File: src/rtl/demux_arbiter_pkg.sv
// Shared types and constants for the demux_arbiter block.
package demux_arbiter_pkg;

    localparam int NCH   = 8;
    localparam int SEL_W = 3;

    typedef enum logic [1:0] {
        IDLE  = 2'd0,
        GRANT = 2'd1,
        GAP   = 2'd2
    } state_e;

endpackage

File: src/rtl/demux_arbiter_rr_pick.sv
// Rotating priority encoder: first set request at or above ptr_i, wrapping 7->0.
module rr_pick
    import demux_arbiter_pkg::*;
(
    input  logic [7:0]       req_i,
    input  logic [SEL_W-1:0] ptr_i,
    output logic [SEL_W-1:0] winner_o,
    output logic             valid_o
);

    logic [SEL_W-1:0] idx;

    // The 3-bit add wraps naturally, so the search order is ptr, ptr+1, ... ptr-1.
    always_comb begin
        winner_o = '0;
        valid_o  = 1'b0;
        idx      = '0;
        for (int k = 0; k < 8; k++) begin
            idx = ptr_i + SEL_W'(k);
            if (!valid_o && req_i[idx]) begin
                winner_o = idx;
                valid_o  = 1'b1;
            end
        end
    end

endmodule

File: src/rtl/demux_arbiter.sv
// Burst-limited round-robin arbiter steering one serial input to the granted channel.
// Optional macro CH0_PRIO_EN: channel 0 always wins arbitration and never moves the pointer.
module demux_arbiter #(
    parameter int BURST = 4,
    parameter int NCH   = 8
) (
    input  logic           CLK,
    input  logic           RSTN,
    input  logic           I,
    input  logic [NCH-1:0] REQ,
    output logic [2:0]     S,
    output logic [NCH-1:0] O,
    output logic [NCH-1:0] GNT,
    output logic           BUSY
);
    import demux_arbiter_pkg::*;

    localparam logic [7:0]     CNT_INIT = 8'(BURST - 1);
    localparam logic [NCH-1:0] ONE      = 1;

    state_e           state_q, state_d;
    logic [SEL_W-1:0] s_q, s_d;
    logic [SEL_W-1:0] ptr_q, ptr_d;
    logic [NCH-1:0]   gnt_q, gnt_d;
    logic [7:0]       cnt_q, cnt_d;
    logic             busy_q, busy_d;

    logic [SEL_W-1:0] rr_idx;
    logic             rr_valid;
    logic [SEL_W-1:0] pick_idx;

    rr_pick u_rr_pick (
        .req_i    (REQ),
        .ptr_i    (ptr_q),
        .winner_o (rr_idx),
        .valid_o  (rr_valid)
    );

`ifdef CH0_PRIO_EN
    assign pick_idx = REQ[0] ? '0 : rr_idx;
`else
    assign pick_idx = rr_idx;
`endif

    always_ff @(posedge CLK or negedge RSTN) begin
        if (!RSTN) begin
            state_q <= IDLE;
            s_q     <= '0;
            ptr_q   <= '0;
            gnt_q   <= '0;
            cnt_q   <= '0;
            busy_q  <= 1'b0;
        end else begin
            state_q <= state_d;
            s_q     <= s_d;
            ptr_q   <= ptr_d;
            gnt_q   <= gnt_d;
            cnt_q   <= cnt_d;
            busy_q  <= busy_d;
        end
    end

    // GAP is the single dead cycle; its exit edge is already an arbitration edge.
    always_comb begin
        state_d = state_q;
        s_d     = s_q;
        ptr_d   = ptr_q;
        gnt_d   = gnt_q;
        cnt_d   = cnt_q;
        busy_d  = busy_q;
        case (state_q)
            IDLE, GAP: begin
                state_d = IDLE;
                gnt_d   = '0;
                busy_d  = 1'b0;
                if (rr_valid) begin
                    state_d = GRANT;
                    s_d     = pick_idx;
                    gnt_d   = ONE << pick_idx;
                    busy_d  = 1'b1;
                    cnt_d   = CNT_INIT;
                end
            end
            GRANT: begin
                if (cnt_q == 8'd0 || !REQ[s_q]) begin
                    state_d = GAP;
                    gnt_d   = '0;
                    busy_d  = 1'b0;
                    ptr_d   = s_q + 1'b1;
`ifdef CH0_PRIO_EN
                    if (s_q == '0) begin
                        ptr_d = ptr_q;
                    end
`endif
                end else begin
                    cnt_d = cnt_q - 8'd1;
                end
            end
            default: begin
                state_d = IDLE;
                gnt_d   = '0;
                busy_d  = 1'b0;
            end
        endcase
    end

    // Data path is purely combinational from I, gated by the registered grant.
    assign O    = busy_q ? (gnt_q & {NCH{I}}) : '0;
    assign S    = s_q;
    assign GNT  = gnt_q;
    assign BUSY = busy_q;

endmodule

File: config.mk
export PLATFORM = ihp-sg13g2
export DESIGN_NAME = demux_arbiter
export DESIGN_NICKNAME = d
export VERILOG_FILES = /design/src/rtl/demux_arbiter_pkg.sv /design/src/rtl/demux_arbiter_rr_pick.sv /design/src/rtl/demux_arbiter.sv
export SDC_FILE = /design/constraint.sdc
export NUM_CORES = 1
export LEC_CHECK = 0
export CORE_MARGIN = 22
export CORE_UTILIZATION = 60
export DETAILED_ROUTE_END_ITERATION = 8
export DONT_BUFFER_PORTS = 1
export PLACE_DENSITY = 0.76
export SETUP_SLACK_MARGIN = 0.1
export SLEW_MARGIN = 20
export SYNTH_ARGS = -nofsm -noshare
export SYNTH_HDL_FRONTEND = slang
export SYNTH_SLANG_ARGS = --single-unit
File: constraint.sdc
create_clock -name CLK -period 4.7 [get_ports CLK]
set_input_delay 0.94 -clock CLK [delete_from_list [all_inputs] [get_ports CLK]]
set_output_delay 0.94 -clock CLK [all_outputs]
set_load 0.02 [all_outputs]
==> results of run 1 <==
==> registers in the layout (all words and copies together), names as in the netlist <==
name / cells
GNT: 8
ptr_q: 3
BUSY: 1
state_q: 1
S: 3
cnt_q: 8
==> report_power, final <==
group          internal (mW)  total [mW]  switching, mW
clock network         0.0392      0.0784         0.0391
registers              0.374       0.438         0.0643
logic                  0.306       0.649          0.343
==> kinds of logic (layout without fill, tap and decap cells) <==
kind of cell / Yosys count / count (layout) / synth area share (%)
flip-flops: 24 / 24 / 30.3
XOR/XNOR: 2 / 2 / 0.749
multiplexers: 22 / 22 / 17.0
buffers and inverters: 32 / 31 / 7.91
AO/OA/AOI/OAI: 63 / 63 / 17.2
AND/OR/NAND/NOR: 116 / 116 / 26.8
==> cells in the mapped netlist (6+ instances only) <==
cell	instances	area share, %
and2_1	24	5.6
or2_1	9	2.1
buf_2	6	1.4
a22oi_1	7	2.0
buf_1	11	2.1
nor2b_1	11	2.6
nor2_1	20	3.7
inv_1	11	1.5
nand2_1	18	3.4
nor3_1	10	2.3
o21ai_1	23	5.4
mux4_1	13	13
a21oi_1	14	3.3
a21o_1	11	3.6
mux2_1	8	3.7
a221oi_1	7	2.6
dfrbpq_1	24	30
==> metal layers <==
metal | GRT usage (%) | wire length (µm) | vias up
Metal3 | 8.68 | 2870 | 42
Metal2 | 17.2 | 3740 | 853
Metal4 | 0.183 | 241 | 0
Metal5 | 0 | 0 | -
Metal1 | - | - | 949
==> final timing paths <==
kind	startpoint	endpoint	cells after the start
min	cnt_q[7]	cnt_q[7]	1
max reg2reg	ptr_q[1]	GNT[7]	10
min in group asynchronous	RSTN	cnt_q[4]	0
min reg2reg	cnt_q[7]	cnt_q[7]	1
max in group asynchronous	RSTN	GNT[7]	0
max	I	O[3]	2
==> area by class of cell <==
| type | count | area [µm²] |
|---|---|---|
| inverters | 12 | 67.1 |
| clock buffers | 5 | 72.6 |
| repair buffers | 14 | 102 |
| fillers | 353 | 2550 |
| flip-flops and latches | 24 | 1180 |
| multi-input cells | 203 | 2400 |
==> stage by stage <==
step | power (mW) | hold WS (ps)
after floorplan | 1.01 | 254
after global placement | 1.08 | 265
after detailed placement | 1.09 | 271
after CTS | 1.17 | 284
after global routing | 1.25 | 303
final | 1.17 | 286
==> summary.md, run 1 <==
| Metric | Value |
|---|---|
| Slew margin rel. | `87.9%` |
| CP top delay family | `simple AND/OR/NAND/NOR gates` |
| Final core occ | `59.9%` |
| Most used cell, CP | `and2_1` |
| Global-route wire length before repair | `11.3 mm` |
| Hold-fix buffers, CTS | `0` |
| Arrival @ worst endpoint | `1280 ps` |
| Initial Utilization | `60.9%` |
| Clk buf depth | `2` |
| Final min period | `2220 ps` |
| Post-CTS Setup Bufs | `0` |
| Measured slew at the worst slew-check pin | `303 ps` |
| Die area | `15500 µm²` |
| Max-cap violations | `0` |
| P_leak | `174 nW` |
| HP Class | `flip-flop to flip-flop` |
| Gr usage total | `6.23%` |
| RSZ-0062 raised after global routing | `no` |
| Mapped Nets | `270` |
| Post-synthesis register bit count | `24` |
| Netlist cell types | `32` |
| Syn avg cell area | `15.0 µm²` |
| Routed Antenna Nets | `0` |
| Critical Path Start Type | `input port` |
| Cell Count, Final, Fillers Out | `258` |
| Status | `complete, no violations` |
| Clk_skew | `2.11 ps` |
| DR DRC count | `0` |
| DP HPWL | `5.51 mm` |
| Site Rows | `21` |
| Vias in the first global route | `1862` |
| Final setup vio count | `0` |
| Ports | `31` |
| Worst Path Required | `3760 ps` |
| Post-cts resize count | `0` |
| Max-fanout violation count | `0` |
| Final instance area | `3810 µm²` |
| Final hold vios | `0` |
| Most frequent cells in the layout | `dfrbpq_1 (24), and2_1 (24), o21ai_1 (23)` |
| ANT cells | `0` |
| Syn-to-layout area delta | `-1.68%` |
| Placer congestion estimate | `0.516` |
| # port buffers | `0` |
| Pwr dens | `306 nW/µm²` |
| Reg2reg setup slack | `2500 ps` |
| Cts bufs inserted | `5` |
| Synth Cell Area | `3880 µm²` |
| Drt pass-1 iters | `4` |
| Reg clk slew, reported paths | `40 ps` |
| Worst-path fanout max | `8` |
| Pre-CTS worst setup slack | `2350 ps` |
| Fin crit share | `47.2%` |
| CP Capture Type | `output port` |
| TAP cells | `0` |
| Post-Synthesis Cells | `259` |
| Slew Limit Fails | `0` |
| Pin count of the biggest net entering global routing | `25` |
| CTS tree | `built` |
| Fmax achieved | `451 MHz` |
| WP buf/inv | `0` |
| Initial DRC count | `143` |
| Die extent in y | `124 µm` |
| Seq/Total Area, Yosys | `30.3%` |
| CP peak stage delay | `180 ps` |
| VDD IR max | `1.84 mV` |
| Post-DP Area | `3740 µm²` |
| Setup TNS | `0 ps` |
| Total global routing overflow | `0` |
| Root buf cell | `buf_4` |
| Initial antenna violation count | `0` |
| Via density | `7.15` |
| Sink Count | `24` |
| Die W | `124 µm` |
| Setup WS post-layout | `2480 ps` |
| Worst-Skew Late Latency | `190 ps` |
| Placed Cells | `253` |
| Warnings from Yosys | `1` |
| Ratio of cells with drive above 1 in the final layout | `4.65%` |
| CP max stage cell | `and2_1` |
| Synth Flop Type | `dfrbpq_1` |
| Final Routed Wirelength | `6.85 mm` |
| Routed WL per cell | `26.6 µm` |
| Core ar. | `6360 µm²` |
| Setup CP Type | `input port to output port` |
| Crit path cell chain | `and2_1 -> and2_1` |
| H-tree depth | `2` |
| Fin nets | `271` |
| Routed vias | `1844` |
No activity file was read; power rests on OpenSTA's default activity.
==> inputs of run 2 (changes only) <==
--- a/config.mk
+++ b/config.mk
@@ -6,10 +6,10 @@
 export NUM_CORES = 1
 export LEC_CHECK = 0
 export CORE_MARGIN = 22
-export CORE_UTILIZATION = 60
+export CORE_UTILIZATION = 58
 export DETAILED_ROUTE_END_ITERATION = 8
 export DONT_BUFFER_PORTS = 1
-export PLACE_DENSITY = 0.76
+export PLACE_DENSITY = 0.77
 export SETUP_SLACK_MARGIN = 0.1
 export SLEW_MARGIN = 20
 export SYNTH_ARGS = -nofsm -noshare
==> constraint.sdc (replaced) <==
create_clock -name CLK -period 2 [get_ports CLK]
set_input_delay 0.4 -clock CLK [delete_from_list [all_inputs] [get_ports CLK]]
set_output_delay 0.4 -clock CLK [all_outputs]
set_load 0.02 [all_outputs]
==> run 2 against run 1 <==
Count of clock-buffer cells in the layout is the same; routed wire length grew 3.6%; largest cell class unchanged; first-iteration DRC count shrank 8.4%; die area grew 2.2%.
==> summary.md, run 2 (same netlist as run 1, synthesis figures left out) <==
| Metric | Value |
|---|---|
| Status | `complete, no violations (unchanged)` |
| # port buffers | `0 (unchanged)` |
| HP Class | `flip-flop to flip-flop (unchanged)` |
| Vias in the first global route | `1873 (was 1862)` |
| Hold-fix buffers, CTS | `0 (unchanged)` |
| Placer congestion estimate | `0.503 (was 0.516)` |
| Reg clk slew, reported paths | `50 ps (was 40 ps)` |
| Core ar. | `6480 µm² (was 6360 µm²)` |
| Final min period | `1760 ps` |
| Total global routing overflow | `0 (unchanged)` |
| RR Startpoint | `ptr_q[2] (was ptr_q[1])` |
| Pre-CTS worst setup slack | `232 ps (was 2350 ps)` |
| Fin crit share | `88.2%` |
| Via density | `7.25 (was 7.15)` |
| Top Layer Used | `Metal4 (unchanged)` |
| Sink Count | `24 (unchanged)` |
| Initial DRC count | `131 (was 143)` |
| Routed Antenna Nets | `0 (unchanged)` |
| ANT cells | `0 (unchanged)` |
| DR DRC count | `0 (unchanged)` |
| TAP cells | `0 (unchanged)` |
| Clk buf depth | `2 (unchanged)` |
| Post-CTS Setup Bufs | `0 (unchanged)` |
| Ratio of cells with drive above 1 in the final layout | `6.95% (was 4.65%)` |
| Ports | `31 (unchanged)` |
| Fmax achieved | `567 MHz` |
| Worst-Skew Late Latency | `190 ps (about the same)` |
| Hold Startpoint | `cnt_q[7] (unchanged)` |
| Setup WS post-layout | `236 ps (was 2480 ps)` |
| Cts bufs inserted | `5 (unchanged)` |
| Drt pass-1 iters | `4 (unchanged)` |
| DP HPWL | `5.52 mm (was 5.51 mm)` |
| Final Routed Wirelength | `7.10 mm (was 6.85 mm)` |
| CP Capture Type | `flip-flop (was output port)` |
| Pwr dens | `722 nW/µm² (was 306 nW/µm²)` |
| Initial antenna violation count | `0 (unchanged)` |
| Measured slew at the worst slew-check pin | `259 ps (was 303 ps)` |
| Pin count of the biggest net entering global routing | `25 (unchanged)` |
| Slew Limit Fails | `0 (unchanged)` |
| Routed vias | `1877 (was 1844)` |
| Die W | `126 µm (was 124 µm)` |
| Site Rows | `21 (unchanged)` |
| Worst-path fanout max | `7 (was 8)` |
| Global-route wire length before repair | `11.4 mm (was 11.3 mm)` |
| Routed Metal3 length | `3.25 mm (was 2.87 mm)` |
| Clk_skew | `3.78 ps (was 2.11 ps)` |
| Worst Hold Depth | `1 (unchanged)` |
| Reg2reg setup slack | `240 ps (was 2500 ps)` |
| RSZ-0062 raised after global routing | `no (unchanged)` |
| Critical Path Start Type | `flip-flop (was input port)` |
| Die extent in y | `126 µm (was 124 µm)` |
| Most frequent cells in the layout | `and2_1 (24), dfrbpq_1 (23), o21ai_1 (23) (was dfrbpq_1 (24), and2_1 (24), o21ai_1 (23))` |
| Routed WL per cell | `27.4 µm (was 26.6 µm)` |
| R2R depth | `10 (unchanged)` |
| Final hold vios | `0 (unchanged)` |
| WL Metal2 | `3.62 mm (was 3.74 mm)` |
| Slew margin rel. | `89.7% (was 87.9%)` |
| Setup TNS | `0 ps (unchanged)` |
| Syn-to-layout area delta | `-0.702% (was -1.68%)` |
| P_leak | `180 nW (was 174 nW)` |
| CTS tree | `built (unchanged)` |
| Max-cap violations | `0 (unchanged)` |
| Worst flop-to-flop path endpoint | `GNT[7] (unchanged)` |
| H-tree depth | `2 (unchanged)` |
| VDD IR max | `3.72 mV (was 1.84 mV)` |
| Final setup vio count | `0 (unchanged)` |
| Root buf cell | `buf_4 (unchanged)` |
| Worst Path Required | `2070 ps (was 3760 ps)` |
| Setup CP Type | `flip-flop to flip-flop (was input port to output port)` |
| Final core occ | `59.4% (was 59.9%)` |
| Fin nets | `272 (was 271)` |
| Max-fanout violation count | `0 (unchanged)` |
| Final Total Pwr | `2.78 mW (was 1.17 mW)` |
| CP Launch Point | `ptr_q[2] (was I)` |
| Die area | `15800 µm² (was 15500 µm²)` |
| Hold Path Sink | `cnt_q[7] (unchanged)` |
| Arrival @ worst endpoint | `1840 ps (was 1280 ps)` |
| Initial Utilization | `59.9% (was 60.9%)` |
| Commonest non-fill, non-tap cell in the layout | `and2_1` |
| Gr usage total | `6.24% (was 6.23%)` |
| DR WL Metal4 | `234 µm (was 241 µm)` |
## run 2: cell type report
cell class | instances | area (µm²)
Fill cell | 360 | 2630
Multi-Input combinational cell | 203 | 2400
Sequential cell | 24 | 1180
Timing Repair Buffer | 15 | 138
Clock buffer | 5 | 72.6
Inverter | 12 | 67.1
## run 2: worst max-delay path, cell delays in order, from the launching register on
cell and delay, ps:
dfrbpq_1 290, buf_4 180, buf_2 120, nor2_1 60, a22oi_1 130, nand2b_1 130
or4_1 250, nand2_2 80, nor2_1 60, a221oi_1 200, a21o_1 150
## run 2: layer usage
metal   vias up  GRT usage [%]
Metal5        -              0
Metal1      954              -
Metal2      878           16.3
Metal4        0              0
Metal3       45           9.52
## run 2: how the worst max path moves through the flow
stage / end / cells past startpoint / slack, ps
3_5_place_dp: GNT[7] / 9 / 230
6_report: GNT[7] / 10 / 240
5_1_grt: GNT[7] / 10 / 110
3_3_place_gp: GNT[7] / 9 / 230
2_1_floorplan: GNT[3] / 9 / 270
4_1_cts: GNT[7] / 9 / 220
## run 2: through the flow
stage	instance area, µm²	hold slack, ps	instances
2_1_floorplan	3880	254	259
3_3_place_gp	3780	271	254
3_5_place_dp	3780	273	254
4_1_cts	3850	286	259
5_1_grt	3850	293	259
6_report	3850	284	259
## run 2: repair_timing
item / 4_1_cts / 5_1_grt
setup endpoints to repair: 0 / 1
gates resized for setup: 0 / 1
hold endpoints to repair: 0 / 0
## run 2: where the power goes
| group | switching (mW) | internal [mW] |
|---|---|---|
| Clock | 0.0995 | 0.0922 |
| Combinational | 0.810 | 0.743 |
| Sequential | 0.158 | 0.879 |
| Total | 1.07 | 1.71 |
==> inputs of run 3 (changes only) <==
--- a/config.mk
+++ b/config.mk
@@ -9,6 +9,7 @@
 export CORE_UTILIZATION = 58
 export DETAILED_ROUTE_END_ITERATION = 8
 export DONT_BUFFER_PORTS = 1
+export GPL_TIMING_DRIVEN = 0
 export PLACE_DENSITY = 0.77
 export SETUP_SLACK_MARGIN = 0.1
 export SLEW_MARGIN = 20
==> run 3 against run 2 <==
Core utilization grew 8.2 points; largest cell class unchanged; final area is 14% higher; power up 15%; die area stayed put; critical path type is now input port to flip-flop; register-to-register slack got worse by 50 ps; critical path depth did not move; combinational power is 28% higher; largest power group unchanged.
==> summary.md, run 3 (same netlist as run 1, synthesis figures left out) <==
| Metric | Value |
|---|---|
| Site Rows | `21 (unchanged)` |
| Pre-CTS worst setup slack | `-304 ps (was 232 ps)` |
| Ports | `31 (unchanged)` |
| Final min period | `1830 ps (was 1760 ps)` |
| Metal4 Use GR | `0.509% (was 0%)` |
| Metal2 usage | `18.2% (was 16.3%)` |
| Cts bufs inserted | `5 (unchanged)` |
| VDD IR max | `5.95 mV (was 3.72 mV)` |
| DP HPWL | `6.14 mm (was 5.52 mm)` |
| Critical Path Start Type | `input port (was flip-flop)` |
| RSZ-0062 raised after global routing | `yes (was no)` |
| CP top delay family | `simple AND/OR/NAND/NOR gates (unchanged)` |
| Gr busiest metal | `Metal2 (unchanged)` |
| Final hold vios | `0 (unchanged)` |
| Final Routed Wirelength | `8.26 mm (was 7.10 mm)` |
| Most frequent cells in the layout | `and2_1 (24), buf_1 (24), o21ai_1 (23) (was and2_1 (24), dfrbpq_1 (23), o21ai_1 (23))` |
| Ratio of cells with drive above 1 in the final layout | `16.9% (was 6.95%)` |
| Worst-Skew Late Latency | `190 ps (about the same)` |
| Setup TNS | `0 ps (unchanged)` |
| Die area | `15800 µm² (unchanged)` |
| Fin nets | `309 (was 272)` |
| Vias in the first global route | `2079 (was 1873)` |
| Pin count of the biggest net entering global routing | `25 (unchanged)` |
| CP max stage cell | `or4_1 (was dfrbpq_1)` |
| Die extent in y | `126 µm (unchanged)` |
| Slew margin rel. | `88.3% (was 89.7%)` |
| Reg clk slew, reported paths | `50 ps (about the same)` |
| # port buffers | `0 (unchanged)` |
| Sink Count | `24 (unchanged)` |
| DR DRC count | `0 (unchanged)` |
| Placer congestion estimate | `0.504 (was 0.503)` |
| Routed Antenna Nets | `0 (unchanged)` |
| Routed vias | `2062 (was 1877)` |
| WP buf/inv | `2 (unchanged)` |
| CTS tree | `built (unchanged)` |
| HP Class | `flip-flop to flip-flop (unchanged)` |
| Worst-path fanout max | `8 (was 7)` |
| Clk_skew | `6.98 ps (was 3.78 ps)` |
| Drt pass-1 iters | `4 (unchanged)` |
| ANT cells | `0 (unchanged)` |
| CP Capture Type | `flip-flop (unchanged)` |
| Setup CP Type | `input port to flip-flop (was flip-flop to flip-flop)` |
| Filler cell count in the final layout | `331 (was 360)` |
| Initial Utilization | `59.9% (unchanged)` |
| Arrival @ worst endpoint | `1900 ps (was 1840 ps)` |
| Status | `complete, no violations (unchanged)` |
| Core ar. | `6480 µm² (unchanged)` |
| Fin crit share | `91.5% (was 88.2%)` |
| Gr usage total | `6.92% (was 6.24%)` |
| Max-cap violations | `0 (unchanged)` |
| Via density | `6.97 (was 7.25)` |
| Worst Path Required | `2070 ps (about the same)` |
| Fmax achieved | `547 MHz (was 567 MHz)` |
| Setup WS post-layout | `171 ps (was 236 ps)` |
| Die W | `126 µm (unchanged)` |
| Global-route wire length before repair | `12.8 mm (was 11.4 mm)` |
| Root buf cell | `buf_4 (unchanged)` |
| GRT Metal3 Usage | `10.1% (was 9.52%)` |
| H-tree depth | `2 (unchanged)` |
| Syn-to-layout area delta | `12.9% (was -0.702%)` |
| Measured slew at the worst slew-check pin | `294 ps (was 259 ps)` |
| Routed WL per cell | `27.9 µm (was 27.4 µm)` |
| Initial antenna violation count | `0 (unchanged)` |
| CP peak stage delay | `270 ps (was 290 ps)` |
| Total global routing overflow | `0 (unchanged)` |
| Max-fanout violation count | `0 (unchanged)` |
| Pwr dens | `733 nW/µm² (was 722 nW/µm²)` |
| Slew Limit Fails | `0 (unchanged)` |
| Most used cell, CP | `a221oi_1 (was nor2_1)` |
| Crit path cell chain | `buf_1 -> buf_2 -> mux4_1 -> a221oi_1 -> nand3b_1 -> or4_1 -> nand3_1 -> nand2_1 -> a221oi_1 -> a21o_1 (was buf_4 -> buf_2 -> nor2_1 -> a22oi_1 -> nand2b_1 -> or4_1 -> nand2_2 -> nor2_1 -> a221oi_1 -> a21o_1)` |
| P_leak | `158 nW (was 180 nW)` |
| TAP cells | `0 (unchanged)` |
| Initial DRC count | `162 (was 131)` |
| Final setup vio count | `0 (unchanged)` |
| Clk buf depth | `2 (unchanged)` |
## run 3: cell types whose count changed in the layout (fill, tap and decap cells not counted), sizes merged
cell	previous run	this run
buf	20	57
## run 3: metal layers
layer   wire [µm]  share of wire, %  vias to the layer above
Metal1          -                 -                     1028
Metal2       4240                51                      955
Metal3       3490                42                       79
Metal4        535               6.5                        0
Metal5          0                 0                        -
## run 3: layout make-up
type	instances	area [µm²]	share of cell area, %
clock buffer	5	72.6	1.66
multi-input combinational	203	2430	55.6
timing repair buffer	32	370	8.45
inverter	12	67.1	1.53
buffer	20	256	5.84
sequential	24	1180	26.9
## run 3: per-stage QoR
step	power [mW]	area, µm²	hold slack [ps]	std cells	util [%]
4_1_cts	2.97	4130	283	284	63.8
5_1_grt	3.41	4380	297	296	67.6
3_5_place_dp	2.72	3990	266	275	61.7
3_3_place_gp	2.64	3880	265	259	59.9
6_report	3.21	4380	280	296	67.6
2_1_floorplan	2.37	3880	254	259	-
## run 3: worst paths after layout
| kind | from | end | slack (ps) | cells past startpoint |
|---|---|---|---|---|
| worst max-delay path | REQ[6] | GNT[3] | 170 | 10 |
| worst min-delay path | cnt_q[7] | cnt_q[7] | 280 | 1 |
| worst max register to register | ptr_q[1] | GNT[3] | 190 | 10 |
| worst min register to register | cnt_q[7] | cnt_q[7] | 280 | 1 |
| max in group asynchronous | RSTN | GNT[3] | 1660 | 0 |
| min in group asynchronous | RSTN | state_q[1] | 310 | 0 |
## run 3: worst register-to-register path, stage by stage, from the launching register on
cell	delay, ps
dfrbpq_2	210
buf_16	80
buf_2	110
mux4_1	260
mux2_2	180
nand2b_1	120
or4_1	250
nand2_2	80
nor2_1	60
a221oi_1	190
a21o_1	150
## run 3: report_power, final
part	switching, mW	internal [mW]
registers	0.148	0.881
logic	0.960	1.03
clock network	0.0951	0.0921
total	1.20	2.01
## run 3: what timing repair did
action | in CTS | in global routing
pin swaps | 7 | 8
endpoints found under the setup margin | 19 | 20
hold buffers | 0 | 0
setup buffers | 4 | 12
resized for setup | 11 | 27
